**src/rtl/xp_pkg.sv**
```systemverilog
// Shared types and constants for the xp FIFO consumer path.
package xp_pkg;

    localparam int XP_DATA_W = 32;

    typedef logic [1:0] keep_t;

    localparam keep_t KEEP_FULL = 2'b11;
    localparam keep_t KEEP_HALF = 2'b01;

    typedef struct packed {
        logic [2*XP_DATA_W-1:0] data;
        keep_t                  keep;
        logic                   last;
    } xp_beat_t;

endpackage

```
**src/rtl/xp_sat_cnt.sv**
```systemverilog
// Purpose: CNT_W-bit event counter that sticks at all-ones instead of wrapping.
// Latency: count reflects an inc pulse on the following cycle.
// Backpressure: none; an inc while saturated is dropped.
module xp_sat_cnt #(
    parameter int CNT_W = 16
) (
    input  logic             clk,
    input  logic             rst,
    input  logic             inc,
    output logic [CNT_W-1:0] cnt
);

    always_ff @(posedge clk) begin
        if (rst) begin
            cnt <= '0;
        end else if (inc && (cnt != {CNT_W{1'b1}})) begin
            cnt <= cnt + {{(CNT_W-1){1'b0}}, 1'b1};
        end
    end

endmodule

```
**src/rtl/xp_deq_packer.sv**
```systemverilog
// Purpose: drain the xp FIFO and pair consecutive words into 2-word beats; flush emits a held odd word.
// Latency: beat valid 1 cycle after the second word's data arrives (2 cycles after its deq).
// Backpressure: m_ready low stalls the beat; at most one beat plus one held word, then deq stops.
module xp_deq_packer
    import xp_pkg::*;
#(
    parameter int DATA_W = XP_DATA_W,
    parameter int CNT_W  = 16
) (
    input  logic                clk,
    input  logic                rst,
    input  logic                fifo_empty,
    output logic                fifo_deq,
    input  logic [DATA_W-1:0]   fifo_dout,
    input  logic                flush,
    output logic                flush_ack,
    output logic                m_valid,
    input  logic                m_ready,
    output logic [2*DATA_W-1:0] m_data,
    output keep_t               m_keep,
    output logic                m_last,
    output logic [CNT_W-1:0]    words_rd,
    output logic [CNT_W-1:0]    beats_out
);

    logic              rd_pend;
    logic              lo_vld;
    logic [DATA_W-1:0] lo_q;

    logic [2*DATA_W-1:0] data_q;
    keep_t               keep_q;
    logic                last_q;
    logic                out_vld;
    logic                ack_q;

    logic pair_load;
    logic flush_done;
    logic half_load;
    logic xfer;

    // Issue only when the arriving word is guaranteed a slot: either lo is free
    // or the output register is free to take the completed pair.
    assign fifo_deq = !rst && !fifo_empty && !rd_pend && !flush && (!lo_vld || !out_vld);

    assign xfer      = out_vld && m_ready;
    assign pair_load = rd_pend && lo_vld;

    // ack_q masks the cycle right after completion so a requester that drops
    // flush on seeing flush_ack never gets a second pulse.
    assign flush_done = flush && !ack_q && !rd_pend && (!lo_vld || !out_vld || m_ready);
    assign half_load  = flush_done && lo_vld;

    always_ff @(posedge clk) begin
        if (rst) begin
            rd_pend <= 1'b0;
            lo_vld  <= 1'b0;
            lo_q    <= '0;
            data_q  <= '0;
            keep_q  <= '0;
            last_q  <= 1'b0;
            out_vld <= 1'b0;
            ack_q   <= 1'b0;
        end else begin
            rd_pend <= fifo_deq;
            ack_q   <= flush_done;

            if (rd_pend && !lo_vld) begin
                lo_q   <= fifo_dout;
                lo_vld <= 1'b1;
            end else if (pair_load || half_load) begin
                lo_vld <= 1'b0;
            end

            if (pair_load) begin
                data_q  <= {fifo_dout, lo_q};
                keep_q  <= KEEP_FULL;
                last_q  <= 1'b0;
                out_vld <= 1'b1;
            end else if (half_load) begin
                data_q  <= {{DATA_W{1'b0}}, lo_q};
                keep_q  <= KEEP_HALF;
                last_q  <= 1'b1;
                out_vld <= 1'b1;
            end else if (xfer) begin
                out_vld <= 1'b0;
            end
        end
    end

    assign m_valid   = out_vld;
    assign m_data    = data_q;
    assign m_keep    = keep_q;
    assign m_last    = last_q;
    assign flush_ack = ack_q;

    xp_sat_cnt #(.CNT_W(CNT_W)) u_words_cnt (
        .clk (clk),
        .rst (rst),
        .inc (rd_pend),
        .cnt (words_rd)
    );

    xp_sat_cnt #(.CNT_W(CNT_W)) u_beats_cnt (
        .clk (clk),
        .rst (rst),
        .inc (xfer),
        .cnt (beats_out)
    );

endmodule

```
**config.mk**
```make
export PLATFORM = ihp-sg13g2
export DESIGN_NAME = xp_deq_packer
export DESIGN_NICKNAME = d
export VERILOG_FILES = /design/src/rtl/xp_pkg.sv /design/src/rtl/xp_sat_cnt.sv /design/src/rtl/xp_deq_packer.sv
export SDC_FILE = /design/constraint.sdc
export NUM_CORES = 1
export LEC_CHECK = 0
export BUFFER_PORTS_ARGS = -buffer_cell sg13g2_buf_4
export CAP_MARGIN = 20
export CORE_MARGIN = 20
export CORE_UTILIZATION = 46
export DETAILED_ROUTE_END_ITERATION = 10
export PLACE_DENSITY = 0.7
export SETUP_SLACK_MARGIN = 0.3
export SLEW_MARGIN = 5
export SYNTH_ARGS = -nofsm -noshare
export SYNTH_HDL_FRONTEND = slang
export SYNTH_SLANG_ARGS = --single-unit
```
**constraint.sdc**
```tcl
create_clock -name clk -period 1.4 [get_ports clk]
set_input_delay 0.07 -clock clk [delete_from_list [all_inputs] [get_ports clk]]
set_output_delay 0.07 -clock clk [all_outputs]
set_load 0.01 [all_outputs]
```
**ihp-sg13g2_excerpts/config.mk**
```make
# Some lines of ihp-sg13g2/config.mk
# A value set with ?= is a default, which the design's own settings replace.
export DONT_USE_CELLS += \
sg13g2_lgcp_1 \
sg13g2_sighold \
sg13g2_slgcp_1 \
sg13g2_dfrbp_2
export IO_PLACER_V ?= Metal2
export IO_PLACER_H ?= Metal3
export CORE_MARGIN ?= 17.5
export PLACE_DENSITY ?= 0.65
export MIN_ROUTING_LAYER    ?= Metal2
export MAX_ROUTING_LAYER    ?= Metal5
```
**ihp-sg13g2_excerpts/tech.lef**
```lef
# Some lines of ihp-sg13g2/lef/sg13g2_tech.lef
LAYER Metal2
  TYPE ROUTING ;
  DIRECTION VERTICAL ;
  PITCH 0.48 ;
  WIDTH 0.20 ;
END Metal2
LAYER Metal3
  TYPE ROUTING ;
  DIRECTION HORIZONTAL ;
  PITCH 0.42 ;
  WIDTH 0.20 ;
END Metal3
LAYER Metal4
  TYPE ROUTING ;
  DIRECTION VERTICAL ;
  PITCH 0.48 ;
  WIDTH 0.20 ;
END Metal4
LAYER Metal5
  TYPE ROUTING ;
  DIRECTION HORIZONTAL ;
  PITCH 0.42 ;
  WIDTH 0.20 ;
END Metal5
# Some lines of ihp-sg13g2/lef/sg13g2_stdcell.lef
SITE CoreSite
  CLASS CORE ;
  SIZE 0.48 BY 3.78 ;
END CoreSite
```
**ihp-sg13g2_excerpts/setRC.tcl**
```tcl
# Some lines of ihp-sg13g2/setRC.tcl
# Resistance in kohm and capacitance in pF, per um of wire. Final timing uses extracted values instead.
set_layer_rc -layer Metal2 -resistance 2.53519E-03 -capacitance 1.69121E-04
set_layer_rc -layer Metal3 -resistance 1.54329E-03 -capacitance 1.82832E-04
set_layer_rc -layer Metal4 -resistance 6.31424E-04 -capacitance 1.66454E-04
set_layer_rc -layer Metal5 -resistance 6.84051E-04 -capacitance 8.57431E-05
set_wire_rc -signal -resistance 2.07259E-03 -capacitance 1.73072E-04
set_wire_rc -clock -resistance 2.48603E-03 -capacitance 1.44812E-04
```
**ihp-sg13g2_excerpts/cells.lib**
```liberty
/* Excerpt of the cell library that the flow read, with its values unchanged. Cells: for some kinds
   of gate, the type with the most instances after synthesis of the first run. Some cells of the
   worst setup path after synthesis of the first run are included. Delay tables are given for some
   arcs of that path, cut to the rows and columns near its slews and loads. Where several tables fit
   an arc's edges, the slowest sets its delay; tables that set no delay on this path are left out.
   Further tables are examples, with their first few index points only. Other cells, attributes and
   tables are omitted. */
/* ihp-sg13g2/lib/sg13g2_stdcell_typ_1p20V_25C.lib */
library (sg13g2_stdcell_typ_1p20V_25C) {
  delay_model : table_lookup;
  capacitive_load_unit (1,pf);
  leakage_power_unit : "1pW";
  time_unit : "1ns";
  voltage_unit : "1V";
  nom_temperature : 25;
  nom_voltage : 1.2;
  operating_conditions (sg13g2_stdcell_typ_1p20V_25C) {
    process : 1;
    temperature : 25;
    voltage : 1.2;
  }
  power_lut_template (POWER_7x7ds1) {
    variable_1 : input_transition_time;
    variable_2 : total_output_net_capacitance;
  }
  lu_table_template (TIMING_DELAY_7x7ds1) {
    variable_1 : input_net_transition;
    variable_2 : total_output_net_capacitance;
  }
  power_lut_template (passive_POWER_7x1ds1) {
    variable_1 : input_transition_time;
  }
  cell (sg13g2_a21oi_1) {
    area : 9.072;
    cell_leakage_power : 114.477;
    pin (Y) {
      direction : "output";
      function : "!((A1*A2)+B1)";
      internal_power () {
        related_pin : "B1";
        rise_power (POWER_7x7ds1) {
          index_1 ("0.0186, 0.0966, 0.174");
          index_2 ("0.001, 0.0234");
          values ( \
            "0.00220478, 0.00264468", \
            "0.00214634, 0.00240001", \
            "0.00229774, 0.00232475" \
          );
        }
      }
    }
    pin (A1) {
      direction : "input";
      capacitance : 0.00301392;
      rise_capacitance : 0.00298592;
      fall_capacitance : 0.00304192;
    }
    pin (A2) {
      direction : "input";
      capacitance : 0.00304949;
      rise_capacitance : 0.00309582;
      fall_capacitance : 0.00300316;
    }
    pin (B1) {
      direction : "input";
      capacitance : 0.00287829;
      rise_capacitance : 0.0029488;
      fall_capacitance : 0.00280779;
    }
  }
  cell (sg13g2_and4_1) {
    area : 14.5152;
    pin (X) {
      direction : "output";
      function : "(A*B*C*D)";
      timing () {
        related_pin : "A";
        timing_sense : positive_unate;
        timing_type : combinational;
        cell_rise (TIMING_DELAY_7x7ds1) {
          index_1 ("0.0186, 0.0966");
          index_2 ("0.001, 0.0234");
          values ( \
            "0.113783, 0.19665", \
            "0.14386, 0.227413" \
          );
        }
      }
    }
    pin (A) {
      direction : "input";
      capacitance : 0.00236977;
      rise_capacitance : 0.0023564;
      fall_capacitance : 0.00238314;
    }
    pin (B) {
      direction : "input";
      capacitance : 0.00249579;
      rise_capacitance : 0.00253026;
      fall_capacitance : 0.00246131;
    }
    pin (C) {
      direction : "input";
      capacitance : 0.00249119;
      rise_capacitance : 0.00253497;
      fall_capacitance : 0.00244741;
    }
    pin (D) {
      direction : "input";
      capacitance : 0.00249915;
      rise_capacitance : 0.00255237;
      fall_capacitance : 0.00244592;
    }
  }
  cell (sg13g2_buf_2) {
    area : 9.072;
    pin (X) {
      direction : "output";
      function : "A";
      timing () {
        related_pin : "A";
        timing_sense : positive_unate;
        timing_type : combinational;
        cell_fall (TIMING_DELAY_7x7ds1) {
          index_1 ("0.0186, 0.0966");
          index_2 ("0.001, 0.0468");
          values ( \
            "0.0610477, 0.122568", \
            "0.0973287, 0.160149" \
          );
        }
      }
    }
    pin (A) {
      direction : "input";
      capacitance : 0.00261926;
      rise_capacitance : 0.002663;
      fall_capacitance : 0.00257552;
    }
  }
  cell (sg13g2_buf_8) {
    area : 23.5872;
    pin (X) {
      direction : "output";
      function : "A";
      timing () {
        related_pin : "A";
        timing_sense : positive_unate;
        timing_type : combinational;
        cell_rise (TIMING_DELAY_7x7ds1) {
          index_1 ("0.0186, 0.0966, 0.174");
          index_2 ("0.001, 0.1872");
          values ( \
            "0.0558704, 0.128711", \
            "0.0936785, 0.167695", \
            "0.118276, 0.194256" \
          );
        }
      }
    }
    pin (A) {
      direction : "input";
      capacitance : 0.00856578;
      rise_capacitance : 0.00870885;
      fall_capacitance : 0.00842272;
    }
  }
  cell (sg13g2_dfrbpq_1) {
    area : 48.9888;
    cell_leakage_power : 510.516;
    pin (Q) {
      direction : "output";
      function : "IQ";
      timing () {
        related_pin : "CLK";
        timing_sense : non_unate;
        timing_type : rising_edge;
        cell_rise (TIMING_DELAY_7x7ds1) {
          index_1 ("0.0186, 0.0966");
          index_2 ("0.001, 0.0234");
          values ( \
            "0.156312, 0.221556", \
            "0.193883, 0.259702" \
          );
        }
      }
    }
    pin (CLK) {
      direction : "input";
      capacitance : 0.00276968;
      rise_capacitance : 0.00296935;
      fall_capacitance : 0.00253673;
      internal_power () {
        rise_power (passive_POWER_7x1ds1) {
          index_1 ("0.0186, 0.0966");
          values ( \
            "0.0110468, 0.0106605" \
          );
        }
      }
    }
    pin (D) {
      direction : "input";
      capacitance : 0.00141962;
      rise_capacitance : 0.00140953;
      fall_capacitance : 0.00142972;
    }
    pin (RESET_B) {
      direction : "input";
      capacitance : 0.00508666;
      rise_capacitance : 0.00509659;
      fall_capacitance : 0.00507838;
    }
    ff (IQ,IQN) {
      clear : "RESET_B'";
      clocked_on : "CLK";
      next_state : "D";
    }
  }
  cell (sg13g2_mux2_1) {
    area : 18.144;
    pin (X) {
      direction : "output";
      function : "(!S*A0)+(S*A1)";
      timing () {
        related_pin : "S";
        timing_sense : negative_unate;
        timing_type : combinational;
        when : "(A0 * !A1)";
        cell_fall (TIMING_DELAY_7x7ds1) {
          index_1 ("0.0966, 0.174");
          index_2 ("0.001, 0.0234");
          values ( \
            "0.171992, 0.237997", \
            "0.193266, 0.259153" \
          );
        }
      }
    }
    pin (A0) {
      direction : "input";
      capacitance : 0.00278055;
      rise_capacitance : 0.00282301;
      fall_capacitance : 0.00273808;
    }
    pin (A1) {
      direction : "input";
      capacitance : 0.00288461;
      rise_capacitance : 0.0029269;
      fall_capacitance : 0.00284232;
    }
    pin (S) {
      direction : "input";
      capacitance : 0.00505031;
      rise_capacitance : 0.00509659;
      fall_capacitance : 0.00500403;
    }
  }
  cell (sg13g2_nand2_1) {
    area : 7.2576;
    cell_leakage_power : 81.2456;
    pin (Y) {
      direction : "output";
      function : "!(A*B)";
    }
    pin (A) {
      direction : "input";
      capacitance : 0.00288593;
      rise_capacitance : 0.00292764;
      fall_capacitance : 0.00284422;
    }
    pin (B) {
      direction : "input";
      capacitance : 0.00297812;
      rise_capacitance : 0.00309603;
      fall_capacitance : 0.0028602;
    }
  }
  cell (sg13g2_nand4_1) {
    area : 10.8864;
    pin (Y) {
      direction : "output";
      function : "!(A*B*C*D)";
      timing () {
        related_pin : "C";
        timing_sense : negative_unate;
        timing_type : combinational;
        cell_fall (TIMING_DELAY_7x7ds1) {
          index_1 ("0.0186, 0.0966, 0.174");
          index_2 ("0.001, 0.0234, 0.039");
          values ( \
            "0.0791897, 0.257114, 0.379621", \
            "0.10484, 0.287102, 0.410026", \
            "0.122763, 0.31317, 0.436788" \
          );
        }
      }
    }
    pin (A) {
      direction : "input";
      capacitance : 0.00287103;
      rise_capacitance : 0.00290247;
      fall_capacitance : 0.00283958;
    }
    pin (B) {
      direction : "input";
      capacitance : 0.00301034;
      rise_capacitance : 0.00310698;
      fall_capacitance : 0.00291369;
    }
    pin (C) {
      direction : "input";
      capacitance : 0.00302907;
      rise_capacitance : 0.00313842;
      fall_capacitance : 0.00291972;
    }
    pin (D) {
      direction : "input";
      capacitance : 0.00299934;
      rise_capacitance : 0.00312127;
      fall_capacitance : 0.00287742;
    }
  }
  cell (sg13g2_nor4_2) {
    area : 21.7728;
    pin (Y) {
      direction : "output";
      function : "!(A+B+C+D)";
      timing () {
        related_pin : "C";
        timing_sense : negative_unate;
        timing_type : combinational;
        cell_rise (TIMING_DELAY_7x7ds1) {
          index_1 ("0.0186, 0.0966");
          index_2 ("0.001, 0.0468");
          values ( \
            "0.0914896, 0.366506", \
            "0.115165, 0.392629" \
          );
        }
      }
    }
    pin (A) {
      direction : "input";
      capacitance : 0.00575888;
      rise_capacitance : 0.00569235;
      fall_capacitance : 0.0058254;
    }
    pin (B) {
      direction : "input";
      capacitance : 0.00571716;
      rise_capacitance : 0.00569981;
      fall_capacitance : 0.0057345;
    }
    pin (C) {
      direction : "input";
      capacitance : 0.00567206;
      rise_capacitance : 0.00570015;
      fall_capacitance : 0.00564397;
    }
    pin (D) {
      direction : "input";
      capacitance : 0.00553397;
      rise_capacitance : 0.00571868;
      fall_capacitance : 0.00534926;
    }
  }
  cell (sg13g2_o21ai_1) {
    area : 9.072;
    cell_leakage_power : 126.64;
    pin (Y) {
      direction : "output";
      function : "!((A1+A2)*B1)";
    }
    pin (A1) {
      direction : "input";
      capacitance : 0.00337155;
      rise_capacitance : 0.00346418;
      fall_capacitance : 0.00327892;
    }
    pin (A2) {
      direction : "input";
      capacitance : 0.0033406;
      rise_capacitance : 0.00352754;
      fall_capacitance : 0.00315366;
    }
    pin (B1) {
      direction : "input";
      capacitance : 0.00320963;
      rise_capacitance : 0.00329962;
      fall_capacitance : 0.00311964;
    }
  }
}
```
---- Word-level counts from Yosys, hierarchy flattened ----
Cells that the tools add are included.
storage, ports and cells
  bits in registers ....................... 135
  input port bits ......................... 37
cells by class
  $add $sub $neg .......................... 2
  eq/ne operators ......................... 2
  muxes and demuxes ....................... 9
  reduce and logical (&&, ||, !) cells .... 27
operator list
  kind                   number
  $mux 64                2
  $add 16x1->16 const B  2
  $ne 16x16->1 const B   2
  $logic_and 1x1->1      13
  $logic_not 1->1        7
  $mux 1                 5
  $mux 2                 2
  $reduce_bool 2->1      2
  $logic_or 1x1->1       3
  $reduce_bool 3->1      1
  $reduce_or 2->1        1

---- Depth between registers and ports, before layout ----
Gate-level depths: netlist of the first run.
  depth after elaboration ................. 8
  depth in mapped cells ................... 8
  mapped depth without buffers ............ 4

---- Hierarchy ----
From an unflattened synthesis of the first run, not the netlist that was laid out.
unflattened totals
  cell total of the unflattened synthesis .. 627
  area, all modules ....................... 11,156.7 um^2
by module, submodules not included
  module         instances  cells each  area each (um^2)
  xp_deq_packer  1          435         8,014.2
  xp_sat_cnt     2          96          1,571.3

---- Least setup slack after synthesis of the first run ----
Ideal clock, no wire load.
  path type ............................... register to register
  start ................................... register out_vld, in the netlist m_valid
  end ..................................... register u_beats_cnt.cnt[10]
  setup time .............................. 0.122 ns
  arrival ................................. 1.039 ns
  required time ........................... 1.278 ns
  setup slack ............................. 0.239 ns
  stages on the path, launching flop included .. 8
  path buffers ............................ 3
  path through ............................ dfrbpq_1 > buf_8 > and4_1 > buf_2 > nand4_1 > buf_2 > nor4_2 > mux2_1
on the way
  word-level cells in the longest chain between the ends .. 2
RTL lines
  element                 line                 text
  from (decl)             xp_deq_packer.sv:33  logic out_vld;
  from (signal assigned)  xp_deq_packer.sv:61  out_vld <= 1'b0;
  from (signal assigned)  xp_deq_packer.sv:78  out_vld <= 1'b1;
  from (signal assigned)  xp_deq_packer.sv:83  out_vld <= 1'b1;
  $logic_and 1x1->1       xp_deq_packer.sv:45  assign xfer = out_vld && m_ready;
  $logic_and 1x1->1       xp_sat_cnt.sv:16     end else if (inc && (cnt != {CNT_W{1'b1}})) begin
  to (signal assigned)    xp_sat_cnt.sv:17     cnt <= cnt + {{(CNT_W-1){1'b0}}, 1'b1};
  to (decl)               xp_sat_cnt.sv:10     output logic [CNT_W-1:0] cnt
Every way passes these cells.
A chain may end at the register's enable or synchronous reset.

---- Final worst setup path of the first run ----
  start ................................... register u_beats_cnt.cnt[0]
  end ..................................... register u_beats_cnt.cnt[12]
on the way
  word-level cells in the longest chain between the ends .. 2
  elaborated cells on any way between the ends .. 3
RTL lines
  element
  branches (longest 2 deep; another with $add 16x1->16)
Several ways; the timed one is not identified.

---- The excerpt's cells in the synthesized netlist of the first run ----
cells by type
  library cell      number  area (um^2)
  dfrbpq_1          135     6,613.5
  a21oi_1           101     916.3
  nand2_1           80      580.6
  o21ai_1           46      417.3
  buf_2             21      190.5
  nand4_1           9       98.0
  mux2_1            8       145.2
  buf_8             3       70.8
  nor4_2            3       65.3
  and4_1            3       43.5
  other types (17)  223     2,066.6
  total             632     11,207.5

---- Cell delays on the worst setup path before layout of the first run ----
Ideal clock, no wire load.
start of the path
  path type ............................... register to register
  clock arrival at the launching flip-flop .. 0.0000 ns
arcs
  library cell  arc       transitions   slew at the input (ns)  load capacitance (pF)  arc delay (ns)
  dfrbpq_1      CLK -> Q  rise -> rise  0.0000                  0.0187                 0.1988
  buf_8         A -> X    rise -> rise  0.0851                  0.0232                 0.0969
  and4_1        A -> X    rise -> rise  0.0281                  0.0027                 0.1236
  buf_2         A -> X    rise -> rise  0.0385                  0.0190                 0.0932
  nand4_1       C -> Y    rise -> fall  0.0505                  0.0026                 0.1023
  buf_2         A -> X    fall -> fall  0.0822                  0.0238                 0.1218
  nor4_2        C -> Y    fall -> rise  0.0501                  0.0051                 0.1257
  mux2_1        S -> X    rise -> fall  0.1088                  0.0014                 0.1766
end of the path
  arrival ................................. 1.0390 ns
  required time ........................... 1.2782 ns
  setup slack ............................. 0.2392 ns

==> flow_summary.ini, run 1 <==
[pwr]
vdd_ir_drop_max_mv = 8.17
p_int_uw = 8910
powerDensity_mw_per_mm2 = 617
comb_power_share_pct = 4.2
p_switching_uw = 1670
cellLeakagePower_uw = 0.537
swShare_pct = 15.8
p_clk_share_pct = 45.5
seqPwrFrac_pct = 50.2

[logic_synthesis]
synthDistinctLibCells = 27
yosysWarnings = 1
ys_seq_elements = 135
synth_area_sq_mm = 0.0112
yosysSeqAreaShare_pct = 59.0
avgSynthCellArea_sq_um = 17.7
synthCells = 632

[floorplan]
core_area_sq_mm = 0.0235
nWellTaps = 0
design.die.area_sq_mm = 0.0385
io_pins = 139
start_util_pct = 47.7
rows = 40
die_x_um = 196
die_height_um = 196

[finish]
fin_util_pct = 72.9
nets = 1102
nFillCells = 1061
final_layout_size_suffix_gt1_share_pct = 25.4
regArea_sq_mm = 0.00666
multi_input_area_sq_mm = 0.00415
area_growth_syn_to_layout_pct = 52.9
layout_commonest_cell = buf_4
diodes = 0
final_cell_mix = buf_4 (142), tiehi (135), dfrbpq_1 (112)

[worst_setup_path]
worst_setup_path_end_kind = register
criticalPathCategory = register to register
critPathBufInv = 2
worstPathArrival_ns = 1.35
path_depth = 6
slowest_stage = nor4_1
crit_fanout = 3
rr_worst_depth = 6
crit_family = simple AND/OR/NAND/NOR gates
cp_cell_sequence = buf_2 -> nand4_1 -> buf_1 -> nor4_1 -> o21ai_1 -> a21oi_1
required_ns = 1.64
crit_path_max_incr_delay_ns = 0.22
start_kind = register

[sta]
clock-skew-final_ns = 0.00691
period_share_pct = 79.3
slew_headroom_pct = 91.6
rsz0062_at_grt = yes
period_needed_ns = 1.11
finalSetupTns_ns = 0
drv_fanout = 1
setup_viol = 0
slew_violations = 0
hold_viol_final = 0
tightest_slew_ns = 0.211
clock.fmax_mhz = 900

[clocking]
cts.path.max_buffers = 3
cts_tree = built
clk_pin_slew_ns = 0.02
cts_max_level = 5
cts_sinks = 135
cts_made_buffers = 49
clock-root-buffer = buf_8
insertion_delay_ns = 0.37

[route]
viasPerCell = 5.34
route.metal3.wl_um = 10600
wl_per_cell_um = 23.9
wl_metal2_um = 14700
vias = 5722
top_layer_used = Metal4
drtPass1Iterations = 4
wl_um = 25600
drtIter0Drc = 289
drcViolationCount = 0
ant_nets = 0
wl_metal4_um = 303

[grt]
grt_max_degree = 17
track_usage_pct = 8.73
antenna_found_initial = 0
gr-total-overflow = 0
grt_pass1_wl_um = 39500
grt_pass1_vias = 5947

[min_path]
hold_path_class = primary input to register
worstHoldPathCells = 3

[outcome]
status = finished, violations left
violations = fanout limit

[place]
place.gp.congestion = 0.545
io_buffers = 138
place_hpwl_um = 18600

[run]
cap_violations = 0
==> layer usage <==
metal / global-route usage [%] / up-vias
Metal1: - / 3028
Metal2: 22.6 / 2622
Metal3: 13.3 / 72
Metal4: 0.0803 / 0
Metal5: 0 / -
==> power by group through the flow <==
| stage | clock network (uW) | logic [uW] | registers, uW |
|---|---|---|---|
| 6_report | 4820 | 449 | 5310 |
| 5_1_grt | 5060 | 493 | 5310 |
| 4_1_cts | 4860 | 412 | 5310 |
| 3_5_place_dp | 0 | 331 | 5350 |
| 3_3_place_gp | 0 | 324 | 5350 |
| 2_1_floorplan | 0 | 184 | 5340 |
==> path summary, 6_finish.rpt <==
path | from | endpoint | slack (ns)
hold / removal | rst | u_beats_cnt.cnt[15] | 0.02
setup reg to reg | u_beats_cnt.cnt[0] | u_beats_cnt.cnt[12] | 0.29
setup / recovery | u_beats_cnt.cnt[0] | u_beats_cnt.cnt[12] | 0.29
hold reg to reg | lo_q[28] | lo_q[28] | 0.30
==> metrics by stage <==
stage                     total power [uW]  hold WS (ns)  instances  setup WS, ns  cell area (sq um)
after CTS                            10600       0.00477       1035         0.287              16700
final                                10600        0.0206       1071         0.289              17100
after floorplan                       5530         0.176        766         0.272              12200
after global routing                 10900        0.0162       1071         0.235              17100
after global placement                5670         0.248        923         0.192              14300
after detailed placement              5680         0.250        924         0.106              14300
==> state kept, by name, indices dropped and copies added, names as in the netlist <==
signal,count
m_data,64
lo_q,32
u_beats_cnt.cnt,16
u_words_cnt.cnt,16
m_keep,2
flush_ack,1
lo_vld,1
m_last,1
m_valid,1
rd_pend,1
==> tightest hold or removal path, stage by stage <==
cell     delay, ns
buf_4         0.08
buf_1         0.14
a21oi_1       0.06
==> cells in the mapped netlist (all sizes together) <==
cell | count | share of area (%)
nand2 | 80 | 5.2
a21oi | 101 | 8.2
nand3 | 46 | 3.7
inv | 12 | 0.58
and4 | 3 | 0.39
and3 | 4 | 0.45
nor2b | 15 | 1.2
mux2 | 8 | 1.3
or3 | 3 | 0.34
or2 | 1 | 0.081
or4 | 4 | 0.52
tiehi | 1 | 0.065
nand4 | 9 | 0.87
nand2b | 1 | 0.081
a21o | 28 | 3.2
dfrbpq | 135 | 59
and2 | 31 | 2.5
o21ai | 46 | 3.7
nor3 | 24 | 2.1
nor4 | 7 | 0.97
nor2 | 19 | 1.2
buf | 54 | 4.3
==> logic make-up (layout without fill, tap and decap cells) <==
family                 after synthesis  count (layout)  synth area share [%]
AO/OA/AOI/OAI                      175             175                  15.1
buffers and inverters               66             371                  4.92
flip-flops                         135             135                  59.0
multiplexers                         8               8                  1.30
other                                1             135                0.0648
AND/OR/NAND/NOR                    247             247                  19.6
==> area by class of cell <==
| class | instances | area share, % |
|---|---|---|
| tie | 135 | 5.72 |
| sequential | 135 | 38.8 |
| timing repair buffer | 302 | 21.8 |
| clock buffer | 50 | 8.82 |
| clock inverter | 7 | 0.222 |
| inverter | 12 | 0.392 |
| multi-input combinational | 430 | 24.2 |
==> what timing repair did <==
item	4_1_cts	5_1_grt
setup buffers	18	36
gates resized for setup	38	44
pin swaps	9	25
setup endpoints to repair	107	84
hold endpoints to repair	67	0
hold buffers	36	0
(Power assumes the default switching activity.)
==> run 2: changes to the inputs <==
- PLACE_DENSITY: 0.7 -> 0.73
- clock period: 1.4 -> 0.92 ns (I/O delays scaled with it)
==> flow_summary.ini, run 2 (synthesized netlist as in run 1, its figures left out) <==
[outcome]
status = finished, violations left
violations = fanout limit, setup timing

[clocking]
clk_pin_slew_ns = 0.03
insertion_delay_ns = 0.37
cts_max_level = 5
cts_tree = built
cts_made_buffers = 49
cts.path.max_buffers = 3
clock-root-buffer = buf_8
cts_sinks = 135
hold_buffers = 35

[sta]
slew_headroom_pct = 89.1
period_needed_ns = 1.29
setup_viol = 137
hold_viol_final = 0
clock-skew-final_ns = 0.00798
period_share_pct = 140
tightest_slew_ns = 0.273
holdWs_ns = 0.0348
slew_violations = 0
rsz0062_at_grt = yes
setup_slack_ns = -0.371
drv_fanout = 1
clock.fmax_mhz = 774

[grt]
track_usage_pct = 11.8
grt-busiest-layer = Metal2
grt_max_degree = 17
antenna_found_initial = 0
grtUsagemetal4_pct = 1.19
grtUsagemetal2_pct = 33.4
grt_pass1_vias = 6972
gr-total-overflow = 0
grt_pass1_wl_um = 52400
gr-usage-metal3_pct = 14.9

[finish]
largest_reg_flops = 64
nets = 1289
nFillCells = 509
diodes = 0
final_layout_size_suffix_gt1_share_pct = 44.4
fin_util_pct = 91.5
stdcell_area_sq_mm = 0.0215
area_growth_syn_to_layout_pct = 92.0
layout_commonest_cell = buf_8
final_cell_mix = buf_8 (201), buf_1 (173), tiehi (135)

[worst_setup_path]
critPathBufInv = 3
crit_top_cell = buf_8
rr_worst_depth = 7
crit_path_max_incr_delay_ns = 0.20
crit_family = compound AO/OA/AOI/OAI gates
slowest_stage = dfrbpq_1
path_depth = 7
worstPathArrival_ns = 1.52
crit_fanout = 5
required_ns = 1.15
worst_setup_path_end_kind = register
cp_cell_sequence = nor2b_1 -> buf_1 -> a21oi_2 -> buf_8 -> buf_8 -> o21ai_1 -> a21oi_1
start_kind = register
criticalPathCategory = register to register

[route]
viasPerCell = 6.20
wl_per_cell_um = 34.4
ant_nets = 0
vias = 7796
wl_um = 43300
drcViolationCount = 0
drtIter0Drc = 912
drtPass1Iterations = 5

[place]
io_buffers = 138
place.gp.congestion = 0.531
placed_cell_area_sq_mm = 0.0154
place_hpwl_um = 20400

[run]
cap_violations = 0

[min_path]
hold_path_class = primary input to register
worstHoldPathCells = 4

[floorplan]
design.die.area_sq_mm = 0.0385
rows = 40
die_x_um = 196
die_height_um = 196
nWellTaps = 0
start_util_pct = 47.7
io_pins = 139
core_area_sq_mm = 0.0235

[pwr]
vdd_ir_drop_max_mv = 19.1
cellLeakagePower_uw = 0.437
p_total_uw = 16900
powerDensity_mw_per_mm2 = 784
run 2: cell types whose count changed in the layout (fill, tap and decap cells not counted), moves of 48 or more:
| cell | delta |
|---|---|
| buf_8 | +159 |
| buf_4 | -97 |
| buf_1 | +81 |
| dfrbpq_1 | -74 |
| dfrbpq_2 | +74 |
| a21oi_2 | +48 |
| a21oi_1 | -48 |
run 2: layout make-up:
| type | instances | area [sq um] | share of cell area (%) |
|---|---|---|---|
| repair buffers | 489 | 7460 | 34.7 |
| tie cells | 135 | 980 | 4.55 |
| multi-input cells | 430 | 4670 | 21.7 |
| clock inverters | 7 | 38.1 | 0.177 |
| clock buffers | 50 | 1510 | 7.02 |
| flip-flops and latches | 135 | 6790 | 31.5 |
| inverters | 12 | 72.6 | 0.337 |
run 2: through the flow:
| step | TNS (ns) | setup slack [ns] | cells |
|---|---|---|---|
| floorplan | -4.57 | -0.208 | 766 |
| global placement | -7.48 | -0.122 | 997 |
| detailed placement | -10.56 | -0.218 | 998 |
| CTS | -16.86 | -0.208 | 1196 |
| global route | -34.55 | -0.424 | 1258 |
| finish | -28.85 | -0.371 | 1258 |
run 2: worst paths after layout:
kind / start / to / slack, ns
max reg2reg: flush_ack / m_data[28] / -0.37
max: flush_ack / m_data[28] / -0.37
min: flush / rd_pend / 0.03
min reg2reg: lo_q[8] / m_data[8] / 0.30
run 2: where the power goes:
part           total, uW  internal, uW  switching [uW]
clock network       7660          5190            2470
registers           8110          8070            39.0
logic               1100           559             543
run 2: layer usage:
layer   part of all wire, %  routed length [um]
Metal4                   11                4970
Metal3                   34               14700
Metal5                0.088                  38
Metal2                   54               23600
run 2: timing repair:
| action | CTS | global route |
|---|---|---|
| hold endpoints to repair | 69 | 1 |
| setup endpoints to repair | 237 | 237 |
| gates resized for setup | 300 | 121 |
| pin swaps | 50 | 54 |
| setup buffers | 106 | 62 |
run 2: tightest hold or removal path, stage by stage:
cell and delay (ns):
buf_4 0.07, or4_1 0.12, buf_1 0.10, a21oi_2 0.04
